<file path="src/rtl/mult_div_unit.sv">
// mult_div_unit: iterative multiply/divide unit with HI/LO result registers.
//   MULTU/MULT use shift-add and DIVU/DIV use restoring division. Each takes
//   W iteration cycles, and signed forms run on magnitudes. The sign fix-up
//   and the HI/LO write happen on the RUN -> FIN edge. MTHI/MTLO write HI/LO
//   directly in the cycle they are accepted.
//
// Ports
//   clk          rising-edge clock
//   rst_n        synchronous active-low reset
//   start, op    operation request, accepted in IDLE or FIN
//                (000 MULTU, 001 MULT, 010 DIVU, 011 DIV, 100 MTHI, 101 MTLO,
//                 11x no-op)
//   src_a, src_b operands (A: multiplicand/dividend/MTxx data, B: multiplier/divisor)
//   busy         high while iterating (RUN)
//   done         one-cycle pulse when HI/LO hold a new mult/div result (FIN)
//   hi, lo       registered HI/LO
//
// State table
//   state  | meaning
//   S_IDLE | waiting for start
//   S_RUN  | iterating, one result bit per cycle, cnt counts down to 0
//   S_FIN  | result in hi/lo, done=1, a new start may be accepted

module mult_div_unit #(
   parameter int W = 32
) (
   input  logic         clk,
   input  logic         rst_n,
   input  logic         start,
   input  logic [2:0]   op,
   input  logic [W-1:0] src_a,
   input  logic [W-1:0] src_b,
   output logic         busy,
   output logic         done,
   output logic [W-1:0] hi,
   output logic [W-1:0] lo
);

   localparam int             CW       = (W > 1) ? $clog2(W) : 1;
   localparam logic [CW-1:0]  CNT_LOAD = CW'(W - 1);
   localparam logic [2:0]     OP_MTHI  = 3'b100;
   localparam logic [2:0]     OP_MTLO  = 3'b101;

   typedef enum logic [1:0] {S_IDLE, S_RUN, S_FIN} state_t;

   state_t          state;
   logic [CW-1:0]   cnt;
   logic            is_div;
   logic            div_zero;
   logic            neg_lo;
   logic            neg_hi;
   logic [W-1:0]    opnd;
   logic [W-1:0]    a_raw;
   logic [2*W-1:0]  acc;

   logic            accept;
   logic            acc_md;
   logic            acc_mthi;
   logic            acc_mtlo;
   logic            op_signed;
   logic [W-1:0]    mag_a;
   logic [W-1:0]    mag_b;

   logic [W:0]      mul_sum;
   logic [W:0]      div_shift;
   logic [W:0]      div_diff;
   logic [2*W-1:0]  acc_next;
   logic [2*W-1:0]  prod_fix;
   logic [W-1:0]    quo_fix;
   logic [W-1:0]    rem_fix;
   logic [W-1:0]    fin_hi;
   logic [W-1:0]    fin_lo;

   always_comb begin
      accept    = start && (state != S_RUN);
      acc_md    = accept && (op[2] == 1'b0);
      acc_mthi  = accept && (op == OP_MTHI);
      acc_mtlo  = accept && (op == OP_MTLO);
      op_signed = op[0];
      mag_a     = (op_signed && src_a[W-1]) ? -src_a : src_a;
      mag_b     = (op_signed && src_b[W-1]) ? -src_b : src_b;
   end

   // acc holds {product_hi, multiplier} for mult and {remainder, dividend/quotient}
   // for div. Both shift one bit per cycle, so one register serves both.
   always_comb begin
      mul_sum   = {1'b0, acc[2*W-1:W]} + (acc[0] ? {1'b0, opnd} : {(W+1){1'b0}});
      div_shift = {acc[2*W-1:W], acc[W-1]};
      div_diff  = div_shift - {1'b0, opnd};
      if (is_div) begin
         // Remainder < divisor, so the top bit of the W+1-bit difference is the borrow.
         if (!div_diff[W])
            acc_next = {div_diff[W-1:0], acc[W-2:0], 1'b1};
         else
            acc_next = {div_shift[W-1:0], acc[W-2:0], 1'b0};
      end else begin
         acc_next = {mul_sum, acc[W-1:1]};
      end
   end

   // The final iteration and the sign fix-up share the RUN -> FIN edge.
   always_comb begin
      prod_fix = neg_lo ? -acc_next : acc_next;
      quo_fix  = neg_lo ? -acc_next[W-1:0] : acc_next[W-1:0];
      rem_fix  = neg_hi ? -acc_next[2*W-1:W] : acc_next[2*W-1:W];
      if (!is_div) begin
         fin_hi = prod_fix[2*W-1:W];
         fin_lo = prod_fix[W-1:0];
      end else if (div_zero) begin
         fin_hi = a_raw;
         fin_lo = {W{1'b1}};
      end else begin
         fin_hi = rem_fix;
         fin_lo = quo_fix;
      end
   end

   always_ff @(posedge clk) begin
      if (!rst_n) begin
         state    <= S_IDLE;
         busy     <= 1'b0;
         done     <= 1'b0;
         hi       <= '0;
         lo       <= '0;
         cnt      <= '0;
         is_div   <= 1'b0;
         div_zero <= 1'b0;
         neg_lo   <= 1'b0;
         neg_hi   <= 1'b0;
         opnd     <= '0;
         a_raw    <= '0;
         acc      <= '0;
      end else begin
         done <= 1'b0;
         case (state)
            S_IDLE, S_FIN: begin
               state <= S_IDLE;
               busy  <= 1'b0;
               if (acc_md) begin
                  state    <= S_RUN;
                  busy     <= 1'b1;
                  cnt      <= CNT_LOAD;
                  is_div   <= op[1];
                  div_zero <= (src_b == '0);
                  neg_lo   <= op[0] & (src_a[W-1] ^ src_b[W-1]);
                  neg_hi   <= op[1] & op[0] & src_a[W-1];
                  a_raw    <= src_a;
                  opnd     <= op[1] ? mag_b : mag_a;
                  acc      <= op[1] ? {{W{1'b0}}, mag_a} : {{W{1'b0}}, mag_b};
               end
               if (acc_mthi) hi <= src_a;
               if (acc_mtlo) lo <= src_a;
            end
            S_RUN: begin
               acc <= acc_next;
               cnt <= cnt - CW'(1);
               if (cnt == '0) begin
                  state <= S_FIN;
                  busy  <= 1'b0;
                  done  <= 1'b1;
                  hi    <= fin_hi;
                  lo    <= fin_lo;
               end
            end
            default: begin
               state <= S_IDLE;
               busy  <= 1'b0;
            end
         endcase
      end
   end

endmodule

</file>
<file path="config.mk">
export PLATFORM = asap7
export DESIGN_NAME = mult_div_unit
export DESIGN_NICKNAME = d
export VERILOG_FILES = /design/src/rtl/mult_div_unit.sv
export SDC_FILE = /design/constraint.sdc
export NUM_CORES = 1
export LEC_CHECK = 0
export BUFFER_PORTS_ARGS = -buffer_cell BUFx2_ASAP7_75t_R
export CAP_MARGIN = 20
export CORE_MARGIN = 1
export CORE_UTILIZATION = 58
export CORNER = TC
export CTS_BUF_LIST = BUFx2_ASAP7_75t_R BUFx4_ASAP7_75t_R BUFx8_ASAP7_75t_R
export CTS_CLUSTER_SIZE = 8
export DETAILED_ROUTE_END_ITERATION = 8
export GPL_TIMING_DRIVEN = 0
export HOLD_SLACK_MARGIN = 6.0
export PLACE_DENSITY_LB_ADDON = 0.08
export RECOVER_POWER = 100
export SETUP_SLACK_MARGIN = 15.0
export SYNTH_ARGS = -nofsm -noshare
export SYNTH_HDL_FRONTEND = slang
export SYNTH_SLANG_ARGS = --single-unit
export TNS_END_PERCENT = 10
</file>
<file path="constraint.sdc">
# times in ps, capacitances in fF
create_clock -name clk -period 730 [get_ports clk]
set_input_delay 146 -clock clk [delete_from_list [all_inputs] [get_ports clk]]
set_output_delay 146 -clock clk [all_outputs]
set_load 3 [all_outputs]
</file>
=== Yosys cells after proc, flatten, opt, wreduce, memory -nomap -nowiden ===
Cells that the tools add are included.

* Output and inout bits: 66
* Input bits: 70
* Bits in registers: 205
* Logic and storage cells: 82

* $add $sub $neg: 8
* Equal/unequal tests: 9
* Multiplexer cells: 31
* Bitwise logic cells: 5
* Reductions and logical operators: 16

{| class="wikitable"
|+ Operator list
! cell !! number
|-
| $mux W32 || 15
|-
| $mux W64 || 4
|-
| $neg A32 Y32 || 4
|-
| $pmux W32 S2 || 2
|-
| $pmux W64 S2 || 1
|-
| $neg A64 Y64 || 1
|-
| $add A32 B32 Y33 || 1
|-
| $sub A33 B32 Y33 || 1
|-
| $logic_not A32 Y1 || 1
|-
| $pmux W5 S2 || 1
|-
| $ne A2 B2 Y1 const B || 4
|-
| $eq A3 B3 Y1 const B || 2
|-
| $logic_and A1 B1 Y1 || 6
|-
| $reduce_and A2 Y1 || 3
|-
| $reduce_and A3 Y1 || 2
|-
| $logic_not A5 Y1 || 1
|-
| $mux W5 || 1
|-
| $sub A5 B1 Y5 const B || 1
|-
| $mux W1 || 4
|-
| $pmux W2 S2 || 1
|-
| $and A1 B1 Y1 || 3
|-
| $eq A2 B1 Y1 const B || 1
|-
| $eq A2 B2 Y1 const B || 1
|-
| $logic_not A2 Y1 || 1
|-
| 7 further kinds || 7
|}

=== Depth between registers and ports, before layout ===
Gate-level depths: netlist of the first run.

* Word-level depth: 9
* Mapped depth: 22
* Mapped depth without buffers: 17

=== Worst setup path before layout of the first run ===
Ideal clock, no wire load.

* Path type: register to register
* Start: register acc[0]
* End: register hi[24]
* Slack: -61.2 ps
* Setup time: 19.2 ps
* Required time: 710.8 ps
* Arrival: 772.0 ps
* Buffers on the path: 5
* Cell stages (with the launch flop): 22
* Clock period less this slack: 791.2 ps
* Cells stage by stage: DFFHQNx1 BUFx2 BUFx2 BUFx2 BUFx2 BUFx2 OR2x2 FAx1 OA211x2 AO21x1 AO221x1 AO21x1 AND2x2 XNOR2x2 OA211x2 AND4x1 AND4x1 AND4x1 OR2x2 XNOR2x2 AO222x2 OAI22x1

* Word-level cells in the longest chain between the ends: 9
* Elaborated cells on any way between the ends: 12
* Classes of those cells: add/sub: 3; mux: 9

{| class="wikitable"
|+ Ends and longest elaborated chain
! element !! line !! text
|-
| start, declared || 54 || <nowiki>logic [2*W-1:0] acc;</nowiki>
|-
| start signal, assigned || 149 || <nowiki>acc <= op[1] ? {{W{1'b0}}, mag_a} : {{W{1'b0}}, mag_b};</nowiki>
|-
| start signal, assigned || 155 || <nowiki>acc <= acc_next;</nowiki>
|-
| $mux W32 || 87 || <nowiki>mul_sum = {1'b0, acc[2*W-1:W]} + (acc[0] ? {1'b0, opnd} : {(W+1){1'b0}});</nowiki>
|-
| $add A32 B32 Y33 || 87 ||
|-
| $mux W64 * || 90 || <nowiki>if (is_div) begin</nowiki>
|-
| $neg A32 Y32 || 105 || <nowiki>rem_fix = neg_hi ? -acc_next[2*W-1:W] : acc_next[2*W-1:W];</nowiki>
|-
| $mux W32 || 105 ||
|-
| $mux W32 || 109 || <nowiki>end else if (div_zero) begin</nowiki>
|-
| $mux W32 * || 106 || <nowiki>if (!is_div) begin</nowiki>
|-
| $mux W32 * || 157 || <nowiki>if (cnt == '0) begin</nowiki>
|-
| $pmux W32 S2 * || 135 || <nowiki>case (state)</nowiki>
|-
| end signal, assigned || 151 || <nowiki>if (acc_mthi) hi <= src_a;</nowiki>
|-
| end signal, assigned || 161 || <nowiki>hi <= fin_hi;</nowiki>
|-
| end, declared || 35 || <nowiki>output logic [W-1:0] hi,</nowiki>
|}

Mark *: on every way between the ends. The rest lies on a longest branch, timed or not. The select of a mux whose other input is x is not followed.
A chain may end at the register's enable or synchronous reset.

=== Worst setup path after layout of the first run ===
* Start: register opnd[1]
* End: register hi[27]

* Word-level cells in the longest chain between the ends: 9
* Elaborated cells on any way between the ends: 13
* Classes of those cells: add/sub: 4; mux: 9

{| class="wikitable"
|+ Ends and longest elaborated chain
! element !! line !! text
|-
| start, declared || 52 || <nowiki>logic [W-1:0] opnd;</nowiki>
|-
| start signal, assigned || 148 || <nowiki>opnd <= op[1] ? mag_b : mag_a;</nowiki>
|-
| $sub A33 B32 Y33 / $mux W32 (equally long branches) || 89, 87 ||
|-
| $mux W64 / $add A32 B32 Y33 (equally long branches) || 92, 87 ||
|-
| $mux W64 * || 90 ||
|-
| $neg A32 Y32 || 105 ||
|-
| $mux W32 || 105 ||
|-
| $mux W32 || 109 ||
|-
| $mux W32 * || 106 ||
|-
| $mux W32 * || 157 ||
|-
| $pmux W32 S2 * || 135 ||
|}

Marked as above.

==> results of run 1 <==
[layout make-up]
cell class / instances / share of cell area [%]
Timing Repair Buffer: 177 / 3.83
Inverter: 172 / 2.14
Sequential cell: 204 / 16.7
Clock inverter: 1 / 0.0286
Clock buffer: 37 / 1.64
Buffer: 227 / 5.23
Tap cell: 176 / 1.44
Multi-Input combinational cell: 2175 / 69.0
[cell families (layout without fill, tap and decap cells)]
group / after synthesis / after routing / synth area share, %
simple gates: 970 / 970 / 27.2
compound gates: 903 / 903 / 32.6
buf+inv: 402 / 614 / 7.72
xor+xnor: 263 / 263 / 12.8
flops: 204 / 204 / 18.0
fa+ha+maj: 39 / 39 / 1.60
[through the flow]
stage	hold WS, ps	cells	instance area (um2)
6_report	61.4	3169	356
5_1_grt	63.5	3169	356
4_1_cts	61.8	3148	354
3_5_place_dp	60.9	3089	345
3_3_place_gp	59.2	3089	345
2_1_floorplan	56.4	2781	330
[timing repair]
action	CTS	global route
pin swaps	17	17
gates resized for setup	23	21
endpoints found under the setup margin	33	24
setup buffers	23	22
[synthesized netlist by cell type, types with 28 or more instances]
cell	number	area [um2]
AOI21x1	43	5.02
AND2x2	263	23.0
MAJx2	37	4.86
AO32x1	36	4.20
XOR2x2	77	12.3
AND4x1	36	3.67
INVx1	168	7.35
OA222x2	28	4.90
OA21x2	200	20.4
OR3x1	105	9.19
DFFHQNx1	204	59.5
AO221x1	44	6.42
AO21x1	244	21.3
AND3x1	123	10.8
XNOR2x2	178	28.5
OR2x2	64	5.60
NOR3x1	28	4.49
OAI21x1	59	6.88
BUFx2	195	14.2
NAND2x1	141	12.3
NOR2x1	148	12.9
OA211x2	107	12.5
[layer usage]
layer | GRT usage [%] | wire length (um) | vias to the layer above
M7 | 0.333 | 25 | -
M3 | 39.6 | 5460 | 3447
M4 | 9.44 | 2250 | 468
M2 | 45.1 | 3650 | 16278
M5 | 4.24 | 403 | 57
M6 | 0.437 | 51 | 9
M1 | - | - | 10303
[sequential cells by signal, indices dropped and copies added, names as in the netlist, 2 cells and up]
name and flops:
acc 64, a_raw 32, hi 32, lo 32, opnd 32, cnt 5
state 2
[worst reg2reg max path, delay by kind of cell (launching register included)]
family	cells	stage delay, ps
AOI/OAI and AO/OA	9	278
xor gates and xnor gates	1	36
adders and majority gates	3	105
buffers and inverters	4	116
DFF	1	77
and+or+nand+nor	2	97
[where the power goes]
part | internal (mW) | switching (mW)
Clock | 0.152 | 0.129
Sequential | 0.368 | 0.0142
Combinational | 0.295 | 0.342
[path summary, 6_finish.rpt]
path	startpoint	endpoint	slack, ps
max reg2reg	opnd[1]	hi[27]	6
max	opnd[1]	hi[27]	6
min reg2reg	hi[0]	hi[0]	61
min	hi[0]	hi[0]	61
==> results.sh, run 1 <==
export IMPL_layout_commonest_cell="BUFx2"
export IMPL_drt_antenna_violating_nets=0
export IMPL_start_util_pct=58.3
export IMPL_numCtsBuffers=30
export IMPL_synthCells=2781
export IMPL_pre_cts_ws_ps=-92.2
export IMPL_critical_path_depth=19
export IMPL_wl_per_cell_um=3.74
export IMPL_drive_above_1_share_pct=50.4
export IMPL_clk_pin_slew_ps=14
export IMPL_synth_seq_area_share_pct=18.0
export IMPL_root_buffer="BUFx8"
export IMPL_clockBufferDepth=3
export IMPL_critical_path_buf_inv_count=4
export IMPL_p_per_area_nw_per_um2=3650
export IMPL_cellLeakagePower_nw=361
export IMPL_rows=88
export IMPL_fmax_ghz=1.38
export IMPL_seqCellArea_um2=59.5
export IMPL_grt_pass1_vias=25187
export IMPL_r2r_cells=19
export IMPL_setup_violations=0
export IMPL_rsz0062_at_grt="true"
export IMPL_ys_flop_type="DFFHQNx1"
export IMPL_multiInputGateArea_um2=246
export IMPL_min_path_type="register to register"
export IMPL_cts_tree="done"
export IMPL_setup_tns_ps=0
export IMPL_grt_pass1_wl_um=16300
export IMPL_core_area_um2=566
export IMPL_worst_setup_path_end_kind="register"
export IMPL_io_buffers=132
export IMPL_ys_seq_elements=204
export IMPL_clk_latency_ps=89
export IMPL_fin_skew_ps=6.17
export IMPL_gr_usage_all_layers_pct=20.3
export IMPL_ios=136
export IMPL_max_cap_violations=0
export IMPL_cp_max_fo=10
export IMPL_syn_num_nets=2853
export IMPL_viasPerCell=9.64
export IMPL_die_h_um=25.8
export IMPL_hold_violations=0
export IMPL_worst_pin_slew_ps=135
export IMPL_final_cell_mix="330 x BUFx2, 262 x AND2x2, 243 x AO21x1"
export IMPL_finalPower_mw=1.30
export IMPL_fin_crit_ps=724
export IMPL_syn_to_final_growth_pct=8.05
export IMPL_holdPathStages=1
export IMPL_ys_types=51
export IMPL_htreeDepth=1
export IMPL_diodes=0
export IMPL_die_area_um2=668
export IMPL_slew_headroom_pct=57.9
export IMPL_ys_warn_count=1
export IMPL_vdd_drop_max_uv=2030
export IMPL_start_kind="register"
export IMPL_cp_top_family="compound AO/OA/AOI/OAI gates"
export IMPL_drt_initial_drc_count=956
export IMPL_syn_area_per_cell_um2=0.119
export IMPL_drc=0
export IMPL_fill_cells=3230
export IMPL_gp_congestion=0.707
export IMPL_crit_type="register to register"
export IMPL_clkSinkCount=204
export IMPL_cp_cell_sequence="INVx1, FAx1, MAJx2, MAJx2, AO21x1, AO211x2, AO32x1, BUFx6f, BUFx6f, OA211x2, AOI221x1, BUFx3, AND5x2, AND4x2, AO31x2, XNOR2x2, AO21x1, OAI21x1, AO22x1"
export IMPL_status="finished clean"
export IMPL_cp_slowest_cell="DFFHQNx1"
export IMPL_nets=3059
export IMPL_fin_crit_sh_pct=99.1
export IMPL_grt_max_degree=15
export IMPL_worstPathArrival_ps=797
export IMPL_final_core_util_pct=63.0
export IMPL_setup_ws_ps=6.41
export IMPL_vias=30562
export IMPL_critPathRequiredTime_ps=803
export IMPL_max_stage_delay_ps=77
export IMPL_post_dp_hpwl_um=9480
export IMPL_drt_pass1_iterations=6
export IMPL_async_flop_share_pct=0
export IMPL_drt_total_wl_um=11800
export IMPL_finalMaxSlewViolations=0
export IMPL_overflow=0
export IMPL_syn_area_um2=330
export IMPL_die_x_um=25.8
export IMPL_ctsHoldBuffers=0
No activity file was read; power rests on OpenSTA's default activity.
==> inputs of run 2 (changes only) <==
CORE_ASPECT_RATIO = 2   (was not set)
==> results.sh, run 2 (same netlist as run 1, synthesis figures left out) <==
export IMPL_max_stage_delay_ps=77
export IMPL_clockBufferDepth=3
export IMPL_numCtsBuffers=29
export IMPL_die_x_um=18.9
export IMPL_cp_max_fo=10
export IMPL_busiest_layer="M3"
export IMPL_cts_tree="done"
export IMPL_setup_violations=0
export IMPL_grt_pass1_wl_um=17300
export IMPL_root_buffer="BUFx8"
export IMPL_die_h_um=35.7
export IMPL_grt_pass1_vias=26915
export IMPL_syn_to_final_growth_pct=8.38
export IMPL_cellLeakagePower_nw=360
export IMPL_vdd_drop_max_uv=1530
export IMPL_largest_reg_flops=64
export IMPL_finalPower_mw=1.29
export IMPL_layout_commonest_cell="BUFx2"
export IMPL_gr_usage_all_layers_pct=21.9
export IMPL_final_cell_mix="329 x BUFx2, 261 x AND2x2, 242 x AO21x1"
export IMPL_fmax_ghz=1.38
export IMPL_place_area_um2=347
export IMPL_clk_latency_ps=90
export IMPL_drt_pass1_iterations=4
export IMPL_htreeDepth=1
export IMPL_core_area_um2=562
export IMPL_drt_antenna_violating_nets=0
export IMPL_cp_cell_sequence="INVx1, FAx1, MAJx2, MAJx2, AO21x2, AO211x2, AOI211x1, BUFx2, BUFx6f, BUFx6f, OR3x1, NAND3x2, AND4x1, AND5x1, AND4x1, AO21x1, XNOR2x2, NAND2x1, AO31x2"
export IMPL_die_area_um2=674
export IMPL_largest_register="acc"
export IMPL_start_kind="register"
export IMPL_vias=30255
export IMPL_worst_setup_path_end_kind="register"
export IMPL_p_per_area_nw_per_um2=3610
export IMPL_cp_top_family="simple AND/OR/NAND/NOR gates"
export IMPL_clk_pin_slew_ps=14
export IMPL_grt_max_degree=19
export IMPL_critical_path_buf_inv_count=4
export IMPL_critPathRequiredTime_ps=806
export IMPL_ctsHoldBuffers=0
export IMPL_ios=136
export IMPL_wl_per_cell_um=3.94
export IMPL_start_util_pct=58.7
export IMPL_overflow=0
export IMPL_max_cap_violations=0
export IMPL_viasPerCell=9.36
export IMPL_worst_pin_slew_ps=121
export IMPL_finalMaxSlewViolations=0
export IMPL_m3_usage_pct=50.7
export IMPL_min_path_type="register to register"
export IMPL_fin_crit_ps=725
export IMPL_drive_above_1_share_pct=50.0
export IMPL_grtUsagem4_pct=3.70
export IMPL_post_dp_hpwl_um=10500
export IMPL_clkSinkCount=204
export IMPL_cp_slowest_cell="DFFHQNx1"
export IMPL_gp_congestion=0.703
export IMPL_nets=3056
export IMPL_rsz0062_at_grt="true"
export IMPL_io_buffers=132
export IMPL_drt_total_wl_um=12700
export IMPL_rows=124
export IMPL_worstPathArrival_ps=801
export IMPL_slew_headroom_pct=62.0
export IMPL_crit_type="register to register"
export IMPL_drc=0
export IMPL_drt_initial_drc_count=821
export IMPL_globalRoutem2Util_pct=34.8
export IMPL_fin_crit_sh_pct=99.4
export IMPL_hold_violations=0
export IMPL_status="finished clean"
export IMPL_design_area_um2=357
export IMPL_fin_skew_ps=7.89
export IMPL_diodes=0
[run 2: layer usage]
| metal | up-vias | routed length (um) |
|---|---|---|
| M5 | 8 | 1590 |
| M3 | 2877 | 6660 |
| M4 | 664 | 1310 |
| M7 | - | 25 |
| M2 | 16405 | 3150 |
| M6 | 6 | 7 |
| M1 | 10295 | - |
[run 2: final timing paths]
path	endpoint	from	slack, ps	cells past startpoint
max	hi[29]	opnd[1]	5	19
min	hi[0]	hi[0]	61	1
max reg2reg	hi[29]	opnd[1]	5	19
min reg2reg	hi[0]	hi[0]	61	1
[run 2: cell type report]
class                           instances  area, um2
Multi-Input combinational cell       2175        246
Fill cell                            3251        205
Sequential cell                       204       59.5
Buffer                                227       18.9
Timing Repair Buffer                  175       13.4
Inverter                              172       7.61
Tap cell                              248       7.23
Clock buffer                           29       5.07
Clock inverter                          2      0.190
[run 2: timing repair]
item | 4_1_cts | 5_1_grt
setup buffers | 35 | 8
pin swaps | 20 | 16
gates resized for setup | 32 | 14
cloned | 0 | 0
setup endpoints to repair | 33 | 18
[run 2: where the power goes]
group	total [mW]	internal (mW)	switching, mW
clock network	0.264	0.135	0.128
logic	0.644	0.296	0.348
registers	0.382	0.368	0.0145
total	1.29	0.799	0.491
[run 2: stage by stage]
| step | cells | hold WS, ps | util, % | setup slack [ps] | TNS [ps] |
|---|---|---|---|---|---|
| CTS | 3225 | 60.4 | 63.5 | 15.2 | 0 |
| global route | 3232 | 62.8 | 63.6 | 7.73 | 0 |
| finish | 3232 | 61.3 | 63.6 | 4.72 | 0 |
| global placement | 3161 | 59.7 | 61.7 | -107 | -2432 |
| detailed placement | 3161 | 58.9 | 61.7 | -113 | -2590 |
| floorplan | 2781 | 56.4 | - | 16.9 | 0 |
==> inputs of run 3 (changes only) <==
ABC_AREA = 1   (was not set)
HOLD_SLACK_MARGIN = 5.0   (was 6.0)
==> results.sh, run 3 <==
export IMPL_status="finished clean"
export IMPL_syn_area_per_cell_um2=0.107
export IMPL_die_h_um=36.7
export IMPL_overflow=0
export IMPL_vdd_drop_max_uv=1570
export IMPL_syn_to_final_growth_pct=6.52
export IMPL_clk_latency_ps=93
export IMPL_start_util_pct=58.4
export IMPL_die_x_um=19.3
export IMPL_fin_crit_ps=710
export IMPL_numCtsBuffers=29
export IMPL_grt_max_degree=16
export IMPL_holdCritStartpoint="a_raw[29]"
export IMPL_max_stage_delay_ps=75
export IMPL_cp_cell_sequence="INVx2, NOR2x1, FAx1, BUFx3, OAI21x1, AOI21x1, NAND2x1, AOI21x1, OAI21x1, NAND3x1, NAND2x1, BUFx6f, NAND2x2, AOI21x1, NAND3x1, NOR3x2, NAND3x1, OAI21x1, AND2x2, NOR2x1, OAI21x1, AOI21x1"
export IMPL_synth_top_cell_by_area="DFFHQNx1"
export IMPL_core_area_um2=597
export IMPL_yosysTopAreaCellShare_pct=17.1
export IMPL_setup_violations=0
export IMPL_drive_above_1_share_pct=26.8
export IMPL_worst_pin_slew_ps=111
export IMPL_gp_congestion=0.697
export IMPL_pre_cts_ws_ps=16.6
export IMPL_cp_slowest_cell="DFFHQNx2"
export IMPL_hold_worst_slack_ps=52.5
export IMPL_drt_pass1_iterations=4
export IMPL_syn_num_nets=3322
export IMPL_r2r_end="hi[22]"
export IMPL_cp_max_fo=10
export IMPL_crit_type="register to register"
export IMPL_diodes=0
export IMPL_design_area_um2=371
export IMPL_worst_setup_path_end_kind="register"
export IMPL_min_path_type="register to register"
export IMPL_critPathRequiredTime_ps=804
export IMPL_io_buffers=132
export IMPL_wl_m2_um=3490
export IMPL_ys_seq_elements=204
export IMPL_start_kind="register"
export IMPL_rows=128
export IMPL_ios=136
export IMPL_final_core_util_pct=62.2
export IMPL_finalMaxSlewViolations=0
export IMPL_ys_flop_type="DFFHQNx1"
export IMPL_worstPathArrival_ps=784
export IMPL_synth_seq_area_share_pct=17.1
export IMPL_synth_common_cells="465 x INVx1, 341 x AOI21x1, 336 x NOR2x1"
export IMPL_vias=29631
export IMPL_root_buffer="BUFx8"
export IMPL_drt_total_wl_um=11600
export IMPL_viasPerCell=8.06
export IMPL_cellLeakagePower_nw=355
export IMPL_drc=0
export IMPL_final_cell_mix="464 x INVx1, 341 x AOI21x1, 336 x NOR2x1, 336 x NAND2x1, 307 x AO21x1"
export IMPL_slew_headroom_pct=65.5
export IMPL_post_dp_hpwl_um=9900
export IMPL_holdPathStages=1
export IMPL_place_area_um2=366
export IMPL_largest_register="acc"
export IMPL_cts_tree="done"
export IMPL_grt_pass1_wl_um=16200
export IMPL_setup_tns_ps=0
export IMPL_fin_crit_sh_pct=97.2
export IMPL_clkSinkCount=204
export IMPL_fmax_ghz=1.41
export IMPL_hold_violations=0
export IMPL_wl_m4_um=1400
export IMPL_rrSetupSlack_ps=20
export IMPL_clockBufferDepth=3
export IMPL_fin_skew_ps=8.01
export IMPL_wl_m3_um=6010
export IMPL_max_cap_violations=0
export IMPL_ys_types=44
export IMPL_syn_area_um2=349
export IMPL_p_per_area_nw_per_um2=3360
export IMPL_htreeDepth=1
export IMPL_r2r_start="acc[31]"
export IMPL_rsz0062_at_grt="false"
export IMPL_largest_reg_flops=64
export IMPL_drt_initial_drc_count=552
export IMPL_setup_ws_ps=20.2
export IMPL_worstHoldEndpoint="a_raw[29]"
export IMPL_synthCells=3250
export IMPL_yosysMostFrequentCell="INVx1"
export IMPL_die_area_um2=709
export IMPL_wl_per_cell_um=3.16
export IMPL_ys_warn_count=1
export IMPL_grt_pass1_vias=26033
export IMPL_layout_commonest_cell="INVx1"
export IMPL_synth_area_leaders="DFFHQNx1 17%, AOI21x1 11%, NOR2x1 8.4%"
export IMPL_clk_pin_slew_ps=16
export IMPL_nets=3490
export IMPL_r2r_cells=22
export IMPL_gr_usage_all_layers_pct=19.4
export IMPL_async_flop_share_pct=0
export IMPL_drt_antenna_violating_nets=0
## run 3: worst max-delay path by stage
stage / from / end
after CTS: acc[31] / hi[29]
final: acc[31] / hi[22]
after global routing: acc[31] / hi[22]
after global placement: acc[31] / hi[26]
after detailed placement: acc[31] / hi[26]
after floorplan: acc[31] / hi[30]
## run 3: area by class of cell
cell class | count | area (um2)
multi-input combinational | 2407 | 255
fill | 3610 | 226
sequential | 204 | 59.5
inverter | 475 | 21.0
buffer | 164 | 13.1
timing repair buffer | 137 | 10.0
tap | 256 | 7.46
clock buffer | 31 | 5.42
clock inverter | 1 | 0.117
## run 3: worst max-delay path: cells and delay by family (launching register included)
family | cells | cell delay [ps]
compound gates | 8 | 179
buf+inv | 3 | 89
flops | 1 | 75
fa+ha+maj | 1 | 41
simple gates | 10 | 285
## run 3: through the flow
| stage | std cells | power, mW |
|---|---|---|
| 6_report | 3675 | 1.25 |
| 5_1_grt | 3675 | 1.27 |
| 4_1_cts | 3672 | 1.24 |
| 3_5_place_dp | 3638 | 0.974 |
| 3_3_place_gp | 3638 | 0.970 |
| 2_1_floorplan | 3250 | 0.867 |
## run 3: metal layers
layer	track usage [%]	part of all wire, %	vias to the layer above
M4	3.92	12	275
M7	0.171	0.095	-
M2	39.5	30	16094
M1	-	-	10951
M6	0.00902	0	2
M3	42.5	52	2307
M5	7.51	6.1	2
## run 3: logic make-up (layout without fill, tap and decap cells)
group	count (synthesis)	after routing	synth area share (%)
XOR/XNOR	184	184	8.48
adder cells (fa/ha/maj)	6	6	0.268
flip-flops	204	204	17.1
AND/OR/NAND/NOR	1091	1091	29.1
buffers and inverters	639	808	9.81
AO/OA/AOI/OAI	1126	1126	35.3
## run 3: repair_timing
item | 4_1_cts | 5_1_grt
setup buffers | 2 | 3
resized for setup | 0 | 2
hold buffers | 0 | 0
setup endpoints to repair | 2 | 21
pin swaps | 2 | 2
## run 3: where the power goes
group	switching [mW]	leakage (nW)	internal [mW]
Clock	0.128	7.55	0.144
Combinational	0.370	302	0.218
Sequential	0.0198	45.4	0.366
